**src/rtl/bpm_test_link_pkg.sv**
```systemverilog
// Shared constants for the BPM test-pattern link checker:
// magic words, header field positions, status codes and receiver states.
package bpm_test_link_pkg;

  localparam logic [15:0] MAGIC_HDR = 16'hA5BE;
  localparam logic [15:0] MAGIC_X   = 16'hCAFE;
  localparam logic [15:0] MAGIC_Y   = 16'hBEEF;

  localparam int HDR_VALID_BIT = 15;
  localparam int HDR_CELL_LSB  = 10;
  localparam int HDR_RSVD_BIT  = 9;
  localparam int HDR_BPM_LSB   = 5;
  localparam int HDR_IDX_LSB   = 0;

  localparam logic [1:0] ST_OK      = 2'd0;
  localparam logic [1:0] ST_FRAMING = 2'd1;
  localparam logic [1:0] ST_CONTENT = 2'd2;
  localparam logic [1:0] ST_SHORT   = 2'd3;

  typedef enum logic [2:0] {
    RX_HEADER = 3'd0,
    RX_X      = 3'd1,
    RX_Y      = 3'd2,
    RX_S      = 3'd3,
    RX_RESYNC = 3'd4
  } rx_state_t;

  // Framing errors take priority over content errors.
  function automatic logic [1:0] session_code(
    input logic frm,
    input logic cnt
  );
    if (frm) return ST_FRAMING;
    if (cnt) return ST_CONTENT;
    return ST_OK;
  endfunction

endpackage

```
**src/rtl/read_bpm_test_link_sat_counter.sv**
```systemverilog
// Saturating up-counter with a fixed step.
// Holds at all-ones once the next step would overflow.
module sat_counter #(
  parameter int unsigned WIDTH = 16,
  parameter int unsigned STEP  = 1
) (
  input  logic             i_clk,
  input  logic             i_rst_n,
  input  logic             i_inc,
  output logic [WIDTH-1:0] o_count
);
  localparam logic [WIDTH-1:0] LP_MAX  = '1;
  localparam logic [WIDTH-1:0] LP_STEP = WIDTH'(STEP);

  logic [WIDTH-1:0] r_count;
  logic [WIDTH-1:0] w_room;

  assign w_room  = LP_MAX - r_count;
  assign o_count = r_count;

  always_ff @(posedge i_clk or negedge i_rst_n) begin
    if (!i_rst_n) begin
      r_count <= '0;
    end else if (i_inc) begin
      r_count <= (w_room < LP_STEP) ? LP_MAX : r_count + LP_STEP;
    end
  end

endmodule

```
**src/rtl/read_bpm_test_link.sv**
```systemverilog
// Checks the BPM test-pattern stream packet by packet, reporting per FA session.
// Define BPM_TEST_FACYCLE_CHECK_EN to also verify the FA cycle field S[30:16].
module read_bpm_test_link
  import bpm_test_link_pkg::*;
#(
  parameter int BPM_GLOBAL_INDEX    = 2,
  parameter int EXPECTED_BPM_COUNT  = 16,
  parameter int EXPECTED_CELL_INDEX = 12
) (
  input  logic        auroraUserClk,
  input  logic        auroraUserRst_n,
  input  logic        auroraFAstrobe,
  input  logic [31:0] BPM_TEST_AXI_STREAM_RX_tdata,
  input  logic        BPM_TEST_AXI_STREAM_RX_tvalid,
  input  logic        BPM_TEST_AXI_STREAM_RX_tlast,
  output logic        BPM_TEST_AXI_STREAM_RX_tready,
  output logic        TESTstatusStrobe,
  output logic [1:0]  TESTstatusCode,
  output logic [31:0] goodPacketCount,
  output logic [15:0] errorCount,
  output logic [14:0] lastFAcycle,
  output logic [2:0]  dbgRxState
);
  localparam logic [4:0] LP_CELL = 5'(EXPECTED_CELL_INDEX);
  localparam logic [3:0] LP_BPM  = 4'(BPM_GLOBAL_INDEX);
  localparam logic [4:0] LP_LAST = 5'(EXPECTED_BPM_COUNT - 1);

  rx_state_t   r_state, w_rx_nxt, w_state_nxt;
  logic [4:0]  r_idx, w_idx_nxt;
  logic        r_done, r_pkt_bad, r_sess_frm, r_sess_cnt;
  logic        r_strobe;
  logic [1:0]  r_code;
  logic [31:0] r_good;
  logic [14:0] r_fa_last;

  logic [31:0] w_d;
  logic        w_acc, w_last, w_fa;
  logic        w_hdr_ok, w_x_ok, w_y_ok, w_s_ok, w_fa_ok;
  logic        w_beat_bad, w_frm, w_pkt_end, w_bad_now;
  logic        w_count, w_final, w_short, w_err_inc;

  assign w_d    = BPM_TEST_AXI_STREAM_RX_tdata;
  assign w_last = BPM_TEST_AXI_STREAM_RX_tlast;
  assign w_fa   = auroraFAstrobe;

  assign BPM_TEST_AXI_STREAM_RX_tready = auroraUserRst_n;
  assign w_acc = BPM_TEST_AXI_STREAM_RX_tvalid
               & BPM_TEST_AXI_STREAM_RX_tready;

  assign w_hdr_ok = (w_d[31:16] == MAGIC_HDR)
                 && w_d[HDR_VALID_BIT]
                 && (w_d[HDR_CELL_LSB +: 5] == LP_CELL)
                 && !w_d[HDR_RSVD_BIT]
                 && (w_d[HDR_BPM_LSB +: 4] == LP_BPM)
                 && (w_d[HDR_IDX_LSB +: 5] == r_idx);
  assign w_x_ok = (w_d == {MAGIC_X, 11'd0, r_idx});
  assign w_y_ok = (w_d == {MAGIC_Y, 11'd0, r_idx});
  assign w_s_ok = !w_d[31]
               && (w_d[10:5] == 6'd0)
               && (w_d[4:0] == r_idx)
               && w_fa_ok;

`ifdef BPM_TEST_FACYCLE_CHECK_EN
  logic [14:0] r_fa_sess, r_fa_prev;
  logic        r_fa_have, r_fa_prev_vld;
  logic        w_s_take;

  assign w_s_take = w_acc && (r_state == RX_S) && !r_done;
  assign w_fa_ok  = r_fa_have
                  ? (w_d[30:16] == r_fa_sess)
                  : (!r_fa_prev_vld
                     || (w_d[30:16] == r_fa_prev + 15'd1));

  always_ff @(posedge auroraUserClk or negedge auroraUserRst_n) begin
    if (!auroraUserRst_n) begin
      r_fa_sess     <= '0;
      r_fa_prev     <= '0;
      r_fa_have     <= 1'b0;
      r_fa_prev_vld <= 1'b0;
    end else begin
      if (w_s_take) begin
        r_fa_sess <= w_d[30:16];
        r_fa_have <= 1'b1;
      end
      // A beat arriving with the strobe still belongs to the old session.
      if (w_fa) begin
        r_fa_have <= 1'b0;
        if (r_fa_have || w_s_take) begin
          r_fa_prev     <= w_s_take ? w_d[30:16] : r_fa_sess;
          r_fa_prev_vld <= 1'b1;
        end
      end
    end
  end
`else
  assign w_fa_ok = 1'b1;
`endif

  always_comb begin
    w_rx_nxt   = r_state;
    w_beat_bad = 1'b0;
    w_frm      = 1'b0;
    w_pkt_end  = 1'b0;
    if (w_acc) begin
      unique case (r_state)
        RX_HEADER: begin
          w_beat_bad = !w_hdr_ok;
          w_frm      = w_last;
          w_rx_nxt   = w_last ? RX_HEADER : RX_X;
        end
        RX_X: begin
          w_beat_bad = !w_x_ok;
          w_frm      = w_last;
          w_rx_nxt   = w_last ? RX_HEADER : RX_Y;
        end
        RX_Y: begin
          w_beat_bad = !w_y_ok;
          w_frm      = w_last;
          w_rx_nxt   = w_last ? RX_HEADER : RX_S;
        end
        RX_S: begin
          w_beat_bad = !w_s_ok;
          w_pkt_end  = w_last;
          w_frm      = !w_last;
          w_rx_nxt   = w_last ? RX_HEADER : RX_RESYNC;
        end
        RX_RESYNC: begin
          w_rx_nxt = w_last ? RX_HEADER : RX_RESYNC;
        end
        default: w_rx_nxt = RX_HEADER;
      endcase
    end
    w_state_nxt = w_fa ? RX_HEADER : w_rx_nxt;
  end

  assign w_bad_now = r_pkt_bad | w_beat_bad;
  assign w_count   = w_pkt_end & !r_done;
  assign w_final   = w_count & (r_idx == LP_LAST);
  assign w_idx_nxt = r_idx + {4'd0, w_count};
  assign w_short   = w_fa & !r_done & !w_final
                   & (w_idx_nxt != 5'd0);
  // Surplus packets after a finished session are errors too.
  assign w_err_inc = w_frm
                   | (w_pkt_end & (r_done | w_bad_now));

  always_ff @(posedge auroraUserClk or negedge auroraUserRst_n) begin
    if (!auroraUserRst_n) begin
      r_state <= RX_HEADER;
    end else begin
      r_state <= w_state_nxt;
    end
  end

  always_ff @(posedge auroraUserClk or negedge auroraUserRst_n) begin
    if (!auroraUserRst_n) begin
      r_idx      <= '0;
      r_done     <= 1'b0;
      r_pkt_bad  <= 1'b0;
      r_sess_frm <= 1'b0;
      r_sess_cnt <= 1'b0;
      r_strobe   <= 1'b0;
      r_code     <= ST_OK;
      r_good     <= '0;
      r_fa_last  <= '0;
    end else begin
      r_strobe <= w_final | w_short;
      if (w_final) begin
        r_code <= session_code(r_sess_frm,
                               r_sess_cnt | w_bad_now);
      end else if (w_short) begin
        r_code <= ST_SHORT;
      end
      if (w_count && !w_bad_now) begin
        r_good <= r_good + 32'd1;
      end
      if (w_acc && (r_state == RX_S)) begin
        r_fa_last <= w_d[30:16];
      end
      if (w_fa) begin
        r_idx      <= '0;
        r_done     <= 1'b0;
        r_pkt_bad  <= 1'b0;
        r_sess_frm <= 1'b0;
        r_sess_cnt <= 1'b0;
      end else begin
        r_idx      <= w_idx_nxt;
        r_done     <= r_done | w_final;
        r_sess_frm <= r_sess_frm | w_frm;
        r_sess_cnt <= r_sess_cnt | (w_count & w_bad_now);
        if (w_acc) begin
          r_pkt_bad <= w_bad_now
                    && (w_rx_nxt inside {RX_X, RX_Y, RX_S});
        end
      end
    end
  end

  sat_counter #(
    .WIDTH (16),
    .STEP  (1)
  ) u_err_cnt (
    .i_clk   (auroraUserClk),
    .i_rst_n (auroraUserRst_n),
    .i_inc   (w_err_inc),
    .o_count (errorCount)
  );

  assign TESTstatusStrobe = r_strobe;
  assign TESTstatusCode   = r_code;
  assign goodPacketCount  = r_good;
  assign lastFAcycle      = r_fa_last;
  assign dbgRxState       = r_state;

endmodule

```
**config.mk**
```make
export PLATFORM = asap7
export DESIGN_NAME = read_bpm_test_link
export DESIGN_NICKNAME = d
export VERILOG_FILES = /design/src/rtl/bpm_test_link_pkg.sv /design/src/rtl/read_bpm_test_link_sat_counter.sv /design/src/rtl/read_bpm_test_link.sv
export SDC_FILE = /design/constraint.sdc
export NUM_CORES = 1
export LEC_CHECK = 0
export ABC_AREA = 1
export BUFFER_PORTS_ARGS = -buffer_cell BUFx2_ASAP7_75t_R
export CAP_MARGIN = 20
export CORE_MARGIN = 1
export CORE_UTILIZATION = 61
export CORNER = BC
export CTS_CLUSTER_SIZE = 30
export DETAILED_ROUTE_END_ITERATION = 10
export PLACE_DENSITY = 0.95
export SLEW_MARGIN = 20
export SYNTH_ARGS = -nofsm -noshare
export SYNTH_HDL_FRONTEND = slang
export SYNTH_SLANG_ARGS = --single-unit
export TNS_END_PERCENT = 10
```
**constraint.sdc**
```tcl
# times in ps, capacitances in fF
create_clock -name auroraUserClk -period 470 [get_ports auroraUserClk]
set_input_delay 23.5 -clock auroraUserClk [delete_from_list [all_inputs] [get_ports auroraUserClk]]
set_output_delay 23.5 -clock auroraUserClk [all_outputs]
set_load 5 [all_outputs]
```
==> results of run 1 <==
==> how the worst max path moves through the flow <==
stage               slack, ps                  end          start  cells past startpoint
finish                    112  goodPacketCount[12]  dbgRxState[2]                      9
global route               98  goodPacketCount[12]  dbgRxState[0]                      8
CTS                       117  goodPacketCount[12]  dbgRxState[2]                      9
detailed placement        120  goodPacketCount[12]  dbgRxState[0]                      8
global placement          132  goodPacketCount[12]  dbgRxState[2]                      9
floorplan                 197    TESTstatusCode[0]  dbgRxState[2]                     13
==> kinds of logic (layout without fill, tap and decap cells) <==
kind of cell	after synthesis	after routing	synth area share, %
simple gates	230	230	30.5
buf+inv	112	232	7.59
compound gates	86	86	12.5
flops	78	78	40.9
xor+xnor	38	38	8.46
other cells	1	78	0.0605
==> layer usage <==
layer / wire (um) / track usage (%)
M5: 71 / 4.47
M2: 451 / 21.3
M6: 0 / 0
M7: 0 / 0
M3: 705 / 21.8
M4: 135 / 3.09
==> placed cells by master (no fill, tap or decap), drive strengths merged <==
cell	count
OR3	2
OAI21	23
NAND2	66
AO32	2
INV	101
BUF	131
OR2	1
OR4	5
NAND3	11
AO21	38
AND2	22
AOI21	11
AND4	9
NOR3	2
AND3	25
XNOR2	1
AND5	1
NOR2	85
OA22	6
OA21	6
XOR2	37
TIEHI	78
DFFASRHQN	78
OR5	1
==> registers in the layout, indices dropped and copies added (netlist names) <==
register,cells
r_pkt_bad,1
lastFAcycle,15
r_done,1
u_err_cnt.o_count,16
TESTstatusStrobe,1
r_sess_frm,1
r_idx,5
r_sess_cnt,1
dbgRxState,3
goodPacketCount,32
TESTstatusCode,2
==> layout make-up <==
class | instances | area (um^2) | area share, %
tie | 78 | 3.41 | 3.89
tap | 80 | 2.33 | 2.66
timing repair buffer | 118 | 8.82 | 10.1
inverter | 98 | 4.34 | 4.95
clock buffer | 13 | 1.85 | 2.11
sequential | 78 | 29.6 | 33.7
clock inverter | 3 | 0.248 | 0.283
multi-input combinational | 354 | 37.1 | 42.3
==> power by group <==
part	leakage (nW)	internal (mW)	total [mW]	switching, mW
registers	8.64	0.192	0.202	0.00986
clock network	1.78	0.106	0.196	0.0897
logic	39.3	0.0578	0.154	0.0962
==> per-stage QoR <==
step	hold slack [ps]	util, %	instance area, um^2	power (mW)
after CTS	0.448	74.7	87.6	0.554
after floorplan	6.60	-	75.6	0.321
final	2.70	74.8	87.7	0.552
after global placement	38.9	72.3	84.8	0.356
after global routing	0.282	74.8	87.7	0.570
after detailed placement	40.0	72.5	85.0	0.359
==> critical path: stages, from the launching register on <==
cell,delay (ps)
DFFASRHQNx1,59
INVx4,12
NOR2x2,19
NAND2x2,46
NOR2x2,26
NAND2x2,23
NOR2x2,54
INVx1,41
NOR2x1,20
XOR2x2,27
==> what timing repair did <==
action                                 4_1_cts  5_1_grt
hold buffers                                 7        2
setup endpoints to repair                    0        0
endpoints found under the hold margin        8        3
==> impl_results.md, run 1 <==
- Remaining antenna violation count: 0
- First drt pass iteration count: 4
- Die height: approximately 13 um
- Critical path arrival: approximately 400 ps
- Worst slew margin: between 30% and 40%
- Seq/Total Area, Yosys: roughly 40%
- Final Max Tran Viols: 0
- Worst-Skew Late Latency: roughly 48 ps
- Clock transition at path regs: between 15 and 20 ps
- DRC Markers: 0
- Total CTS buffers: 9
- Setup CP Type: flip-flop to flip-flop
- GP Congestion: 0.564
- Period minus WS final: approximately 360 ps
- Area leader, netlist: DFFASRHQNx1
- Final HPWL DP: approximately 1100 um
- Core Area: 117 um^2
- Syn Area/Cell: between 0.1 and 0.15 um^2
- Final Hold Viols: 0
- WHS Path Cells: 3
- Postcts setup bufs: 0
- Hold Path Origin: auroraFAstrobe
- Crit path capture type: flip-flop
- Starting density of the core: 61.6%
- Longest Clk Path Bufs: 2
- Worst Hold Endpoint: r_idx[2]
- Leakage: 49.7 nW
- RR Startpoint: dbgRxState[2]
- Post-Place Worst Slack: ~120 ps
- Final period util: about three quarters
- Reg-to-reg endpoint: goodPacketCount[12]
- Synth Cell Area: around 72 um^2
- DR vias/cell: roughly 6.3
- Row cnt: 40
- Tot GR Track Use: 10.3%
- Number of max-cap violations: 0
- ANT cells: 0
- Share of cells above drive strength 1: 29.6%
- Share of flip-flops with an asynchronous set or reset: 100%
- Dpl cells: 797
- First-pass GRT wire length: between 2000 and 2500 um
- Worst Tran Pin Value: between 200 and 250 ps
- Status: completed
- Area Overhead vs Synth: 21.4%
- TritonCTS Sinks: 78
- Filler cell count: between 500 and 600
- Vias in the first global route: 5003
- Final Skew: a little under 3 ps
- Critical Path RT: ~500 ps
- # resized after CTS: 0
- Vias: 5190
- Final Worst Setup Slack: 112 ps
- Maximum vdd drop: 0.00428 V
- Top_reg_cell synth: DFFASRHQNx1
- Syn. warnings: 1
- Fmax: roughly 2800 MHz
- Die width: about 13 um
- Synth top area share: 40.9%
- FF+latch count, synth: between 70 and 80
- Clk root buf: BUFx4
- Total Routed Length: about 1400 um
- Routed wire per std cell: 1.66 um
- DR iter-0 viols: 140
- Final setup viols: 0
- Post-Syn Instances: between 500 and 600
- NumNets Final: 774
- Worst hold path class: input pin to flip-flop
- CTS tree: built
- H-tree depth: 3
- Flop-to-flop setup slack: 112 ps
- Fin cells: 822
- Most area-consuming cells after synthesis: DFFASRHQNx1 (41%), NOR2x1 (9.4%), XOR2x2 (8.0%)
- RSZ-0062 raised after global routing: no
- FF-to-FF path depth: 9
- IO Count: between 100 and 150
- Gr ovfl total: 0
- Post-synth top cells: INVx1 (96), DFFASRHQNx1 (78), NOR2x1 (78)
- Setup_tns: 0 ps
- Yosys cell types: 31
- Cell with the most instances after synthesis: INVx1
- Port-buffer cells: around 110
- Largest net degree at the start of global routing: 80
- Worst setup SP type: flip-flop
- Largest fanout on the critical path: slightly above 40
- Pwr dens: between 6000 and 7000 nW/um^2
- Die Area: about 170 um^2
(Power assumes the default switching activity.)
==> inputs of run 2 (changes only) <==
Settings changed: ABC_AREA 1 to 0, CORE_UTILIZATION 61 to 56, PLACE_DENSITY 0.95 to 0.91.
Clock period 470 ps to 345 ps, I/O delays scaled along.
==> run 2 against run 1 <==
  * Clock skew is 1.5 ps higher
  * Synthesized cell count fell by 19%
  * Utilization fell by 1.4 points
  * Register-to-register slack lost 91 ps
  * Final cell count is 10% lower
  * Routed wire length fell by 4.5%
  * Sequential power grew 23%
  * Setup slack got worse by 91 ps
  * Sequential cell count unchanged
  * Critical endpoint is now goodPacketCount[4]
==> impl_results.md, run 2 <==
- Status: completed
- Syn. warnings: 1 (unchanged)
- Most area-consuming cells after synthesis: DFFASRHQNx1 (48%), XNOR2x2 (7.2%), INVx1 (6.1%)
- Dpl cells: 687 (-14%)
- DRC Markers: 0 (unchanged)
- Flop-to-flop setup slack: 21 ps (-91 ps)
- RSZ-0062 raised after global routing: no
- Clk root buf: BUFx2
- Final Cell Area: 79.0 um^2 (-10%)
- Cell with the most instances after synthesis: INVx1
- Crit path capture: goodPacketCount[4]
- Commonest non-fill, non-tap cell in the layout: BUFx2
- H-tree depth: 3 (unchanged)
- Clock transition at path regs: 29 ps (+10 ps)
- Maximum vdd drop: 0.00352 V (-18%)
- Largest net degree at the start of global routing: 67 (-16%)
- Vias: 4819 (-7.1%)
- GP Congestion: 0.551 (-2.3%)
- Reg power frac: 41.1% (+4.5 points)
- Commonest cells after routing, fill and taps aside: BUFx2 (148), INVx1 (87), DFFASRHQNx1 (78), TIEHIx1 (78), OR3x1 (31)
- # resized after CTS: 0 (unchanged)
- Critical path arrival: 358 ps (-35 ps)
- Gr ovfl total: 0 (unchanged)
- Worst slew margin: 44.4% (+13 points)
- Number of max-cap violations: 0 (unchanged)
- Postcts setup bufs: 0 (unchanged)
- Worst setup SP type: flip-flop
- Synth Cell Area: 62.2 um^2 (-14%)
- Combinational power share: 21.1% (-6.8 points)
- Crit path capture type: flip-flop
- Worst hold path class: input pin to flip-flop
- Switching Share: 35.3% (-0.17 points)
- Fin cells: 736 (-10%)
- Post-synth top cells: INVx1 (87), DFFASRHQNx1 (78), OR3x1 (31)
- NumNets Final: 692 (-11%)
- Vias in the first global route: 4539 (-9.3%)
- Number of flip-flops in the largest register: 32 (unchanged)
- Switching power total: 213 uW (+8.9%)
- Final Hold Viols: 0 (unchanged)
- Die width: 12.5 um (-2.7%)
- Tot GR Track Use: 10.1% (-0.25 points)
- Yosys cell types: 30 (-3.2%)
- Worst Tran Pin Value: 178 ps (-43.0 ps)
- Critical Path RT: 379 ps (-126 ps)
- Most frequent CP cell: OR5x1
- Crit path cell chain: AND2x2 > OR4x1 > OR5x1 > OA211x2 > OR5x1 > BUFx6f > OR5x1 > XNOR2x2
- FF-to-FF path depth: 8 (-1)
- Worst-Skew Late Latency: 48 ps (about the same)
- Max incr delay on CP: 60 ps (about the same)
- Final Skew: 4.40 ps (+1.47 ps)
- Final Max Tran Viols: 0 (unchanged)
- Leakage: 41.6 nW (-16%)
- TritonCTS Sinks: 78 (unchanged)
- Die height: 12.5 um (-2.7%)
- FF+latch count, synth: 78 (unchanged)
- Share of cells above drive strength 1: 35.6% (+6.0 points)
- Final HPWL DP: 997 um (-6.8%)
- Final period util: 93.8% (+18 points)
- Pwr dens: 7650 nW/um^2 (+22%)
- DR iter-0 viols: 98 (-30%)
- ANT cells: 0 (unchanged)
- Port-buffer cells: 106 (unchanged)
- Total CTS buffers: 9 (unchanged)
- Remaining antenna violation count: 0 (unchanged)
- Die Area: 157 um^2 (-5.2%)
- Setup CP Type: flip-flop to flip-flop
- Int Pwr: 391 uW (+9.7%)
- Placed Area: 74.8 um^2 (-12%)
- Synth top area share: 47.5% (+6.6 points)
- Reg-to-reg endpoint: goodPacketCount[4]
- Critical path startpoint: r_idx[1]
- Clock share of power: 37.9% (+2.4 points)
- Area Overhead vs Synth: 26.9%
- Fmax: 3090 MHz (+11%)
- Row cnt: 38 (-5.0%)
- RR Startpoint: r_idx[1]
- Longest Clk Path Bufs: 2 (unchanged)
- Crit-path slowest cell: DFFASRHQNx1
- First-pass GRT wire length: 2140 um (-3.9%)
- Syn Area/Cell: 0.141 um^2 (+6.7%)
- Post-Syn Instances: 440 (-19%)
- Routed wire per std cell: 1.77 um (+6.7%)
- Period minus WS final: 324 ps (-34.2 ps)
- Starting density of the core: 57.9% (-3.7 points)
- First drt pass iteration count: 3 (-1)
- Top_reg_cell synth: DFFASRHQNx1
- Total power: 604 uW (+9.4%)
- Seq/Total Area, Yosys: 47.5% (+6.6 points)
- Area leader, netlist: DFFASRHQNx1
- Final setup viols: 0 (unchanged)
- IO Count: 107 (unchanged)
- DR vias/cell: 6.55 (+3.7%)
- Share of flip-flops with an asynchronous set or reset: 100% (unchanged)
- Largest fanout on the critical path: 10 (-76%)
- Core Area: 107 um^2 (-8.3%)
- Setup_tns: 0 ps (unchanged)
- CTS tree: built
- Total Routed Length: 1300 um (-4.5%)
## run 2: cell count changes after synthesis, moves of 11 or more
cell / delta
AND2x2: -17
AO21x1: -17
NAND2x1: -40
NOR2x1: -64
OA21x2: +11
OR2x2: +12
OR3x1: +29
OR4x1: +20
OR5x1: +14
XNOR2x2: +27
XOR2x2: -35
## run 2: kinds of logic after synthesis
kind of cell           synth area share (%)
flip-flops                             47.5
buffers and inverters                  8.44
other                                0.0703
AO/OA/AOI/OAI                          11.2
XOR/XNOR                               9.16
AND/OR/NAND/NOR                        23.6
## run 2: per-stage QoR
step	hold slack, ps	setup WS, ps	utilization [%]
after floorplan	0.347	44.0	-
after global placement	25.1	33.2	69.6
after detailed placement	25.4	29.4	69.6
after CTS	0.0756	24.4	73.1
after global routing	0.207	15.9	73.5
final	3.13	21.4	73.5
## run 2: worst min path at each step
stage / depth (start not counted) / startpoint / endpoint
6_report: 4 / BPM_TEST_AXI_STREAM_RX_tdata[30] / lastFAcycle[14]
5_1_grt: 4 / BPM_TEST_AXI_STREAM_RX_tdata[28] / lastFAcycle[12]
4_1_cts: 4 / BPM_TEST_AXI_STREAM_RX_tdata[23] / lastFAcycle[7]
3_5_place_dp: 1 / auroraUserRst_n / r_idx[4]
3_3_place_gp: 1 / auroraUserRst_n / TESTstatusCode[0]
2_1_floorplan: 0 / auroraUserRst_n / TESTstatusCode[0]
## run 2: per-layer routing
layer	share of wire, %	vias up	routed length [um]	track usage [%]
M7	0	-	0	0
M6	0	0	0	0
M5	3.8	0	49	3.38
M4	11	63	141	3.35
M3	51	335	670	20.7
M2	34	2624	442	22.0
M1	-	1797	-	-
## run 2: power by group through the flow
stage / Combinational (mW) / Sequential [mW] / Clock [mW]
after floorplan: 0.0865 / 0.250 / 0
after global placement: 0.116 / 0.254 / 0
after detailed placement: 0.118 / 0.255 / 0
after CTS: 0.125 / 0.248 / 0.230
after global routing: 0.132 / 0.249 / 0.240
final: 0.127 / 0.248 / 0.229
## run 2: repair_timing
| item | in CTS | in global routing |
|---|---|---|
| hold buffers | 27 | 6 |
| setup endpoints to repair | 0 | 0 |
| endpoints found under the hold margin | 38 | 6 |
## run 2: critical path, delay by kind of cell (launching register included)
kind	cells	cell delay [ps]
AND/OR/NAND/NOR	5	175
AO/OA/AOI/OAI	1	24
XOR/XNOR	1	21
flip-flops	1	60
buffers and inverters	1	26
## run 2: layout make-up
cell class / count / area (um^2)
flip-flops and latches: 78 / 29.6
fillers: 490 / 28.5
multi-input cells: 255 / 27.4
repair buffers: 146 / 10.9
inverters: 87 / 3.81
tie cells: 78 / 3.41
well taps: 76 / 2.22
clock buffers: 13 / 1.47
clock inverters: 3 / 0.277
==> inputs of run 3 (changes only) <==
Settings changed: CORE_UTILIZATION 56 to 60, PLACE_DENSITY 0.91 to 0.95, RECOVER_POWER from default to 50, SLEW_MARGIN 20 to default.
Clock period 345 ps to 381 ps, I/O delays scaled along.
==> run 3 against run 2 <==
  * Sequential share of layout area rose by 0.41 points
  * Routed wire length up 3.1%
  * Combinational power fell by 10%
  * Worst hold slack worse by 0.40 ps
  * Clock power decreased by 16%
  * Critical endpoint unchanged
  * Largest power group unchanged
==> impl_results.md, run 3 (synthesis gave the netlist of run 2 again) <==
- Period minus WS final: 325 ps (+1.80 ps)
- Worst Tran Pin Value: 276 ps (+98.4 ps)
- DR iter-0 viols: 78 (-20%)
- Maximum vdd drop: 0.00271 V (-23%)
- DRC Markers: 0 (unchanged)
- Critical path arrival: 360 ps (+3 ps)
- Worst hold path class: input pin to flip-flop
- Final Hold Viols: 0 (unchanged)
- IO Count: 107 (unchanged)
- Status: completed
- Final setup viols: 0 (unchanged)
- Setup_tns: 0 ps (unchanged)
- Final Cell Area: 78.1 um^2 (-1.1%)
- Postcts setup bufs: 0 (unchanged)
- Critical Path RT: 416 ps (+37 ps)
- Most frequent CP cell: OR5x1
- Number of max-cap violations: 0 (unchanged)
- Post-Place Worst Slack: 62.8 ps (+33.4 ps)
- Clock transition at path regs: 29 ps (about the same)
- ANT cells: 0 (unchanged)
- Footprint of the multi-input gates: 27.4 um^2 (unchanged)
- NumNets Final: 685 (-1.0%)
- DR vias/cell: 6.69 (+2.2%)
- Worst-Skew Late Latency: 49 ps (about the same)
- Final Worst Setup Slack: 55.6 ps (+34.2 ps)
- Row cnt: 37 (-2.6%)
- Crit path cell chain: AND2x2 > OR4x1 > OR5x1 > OA211x2 > OR5x1 > BUFx3 > OR5x1 > XNOR2x2
- Clk root buf: BUFx2
- Final Max Tran Viols: 0 (unchanged)
- Port-buffer cells: 106 (unchanged)
- Remaining antenna violation count: 0 (unchanged)
- Fmax: 3070 MHz (-0.55%)
- Final period util: 85.4% (-8.4 points)
- Final HPWL DP: 999 um (+0.18%)
- Largest net degree at the start of global routing: 83 (+24%)
- Starting density of the core: 61.3% (+3.5 points)
- TritonCTS Sinks: 78 (unchanged)
- Worst setup SP type: flip-flop
- Tot GR Track Use: 11.0% (+0.96 points)
- Die width: 12.2 um (-2.9%)
- Total CTS buffers: 9 (unchanged)
- First-pass GRT wire length: 2150 um (+0.61%)
- Fin util: 77.0% (+3.5 points)
- Core Area: 101 um^2 (-5.6%)
- Register area: 29.6 um^2 (unchanged)
- H-tree depth: 3 (unchanged)
- Total Routed Length: 1340 um (+3.1%)
- CTS tree: built
- Die Area: 148 um^2 (-5.6%)
- Max incr delay on CP: 60 ps (about the same)
- Commonest cells after routing, fill and taps aside: BUFx2 (143), INVx1 (87), DFFASRHQNx1 (78), TIEHIx1 (78), OR3x1 (31)
- Worst slew margin: 13.6% (-31 points)
- Vias: 4864 (+0.93%)
- Crit-path slowest cell: DFFASRHQNx1
- Number of flip-flops in the largest register: 32 (unchanged)
- Crit path capture type: flip-flop
- Die height: 12.2 um (-2.9%)
- Leakage: 40.7 nW (-2.0%)
- Longest Clk Path Bufs: 2 (unchanged)
- First drt pass iteration count: 4 (+1)
- Final Skew: 4.72 ps (+0.325 ps)
- Setup CP Type: flip-flop to flip-flop
- Filler cell count: 469 (-4.3%)
- Vias in the first global route: 4595 (+1.2%)
- Share of cells above drive strength 1: 34.9% (-0.69 points)
- Placed Area: 74.7 um^2 (-0.16%)
- Commonest non-fill, non-tap cell in the layout: BUFx2
- Gr ovfl total: 0 (unchanged)
- GP Congestion: 0.559 (+1.4%)
- Largest fanout on the critical path: 10 (unchanged)
- RSZ-0062 raised after global routing: no
- Area Overhead vs Synth: 25.5%
- Hold WS: 2.74 ps (-0.397 ps)
- Routed wire per std cell: 1.85 um (+4.3%)
- Pwr dens: 6800 nW/um^2 (-11%)
-- run 3: stage by stage --
stage | power, mW | std cells
final | 0.531 | 727
after floorplan | 0.305 | 517
after CTS | 0.528 | 724
after detailed placement | 0.338 | 685
after global routing | 0.546 | 727
after global placement | 0.336 | 685
-- run 3: timing repair --
action	CTS	global route
hold endpoints to repair	80	12
hold buffers	23	3
gates resized for setup	0	0
-- run 3: path summary, 6_finish.rpt --
path	from	slack [ps]	cells after the start	to
worst max register to register	r_idx[1]	56	8	goodPacketCount[4]
min in group asynchronous	auroraUserRst_n	52	4	TESTstatusCode[1]
worst min register to register	r_sess_frm	40	1	TESTstatusCode[0]
worst min-delay path	BPM_TEST_AXI_STREAM_RX_tdata[21]	3	4	lastFAcycle[5]
max in group asynchronous	auroraUserRst_n	265	4	dbgRxState[0]
worst max-delay path	r_idx[1]	56	8	goodPacketCount[4]
-- run 3: layout make-up --
| cell class | count | area share (%) |
|---|---|---|
| flip-flops and latches | 78 | 37.9 |
| inverters | 87 | 4.87 |
| clock inverters | 2 | 0.205 |
| well taps | 74 | 2.76 |
| multi-input cells | 255 | 35.0 |
| clock buffers | 14 | 1.83 |
| tie cells | 78 | 4.37 |
| repair buffers | 139 | 13.1 |
-- run 3: worst max-delay path: cells and delay by family, from the launching register on --
kind	cells	cell delay, ps
AO/OA/AOI/OAI	1	24
XOR/XNOR	1	22
buffers and inverters	1	30
flip-flops	1	60
AND/OR/NAND/NOR	5	175
-- run 3: power by group --
part	internal (mW)	switching [mW]
combinational	0.0463	0.0679
sequential	0.210	0.0146
clock	0.0850	0.107
total	0.342	0.189
-- run 3: metal layers --
layer  vias up  wire length, um  GRT usage (%)
M1        1782                -              -
M2        2629              427           22.7
M3         387              701           23.6
M4          66              154           3.98
M5           0               59           3.90
M6           0                0              0
M7           -                0              0
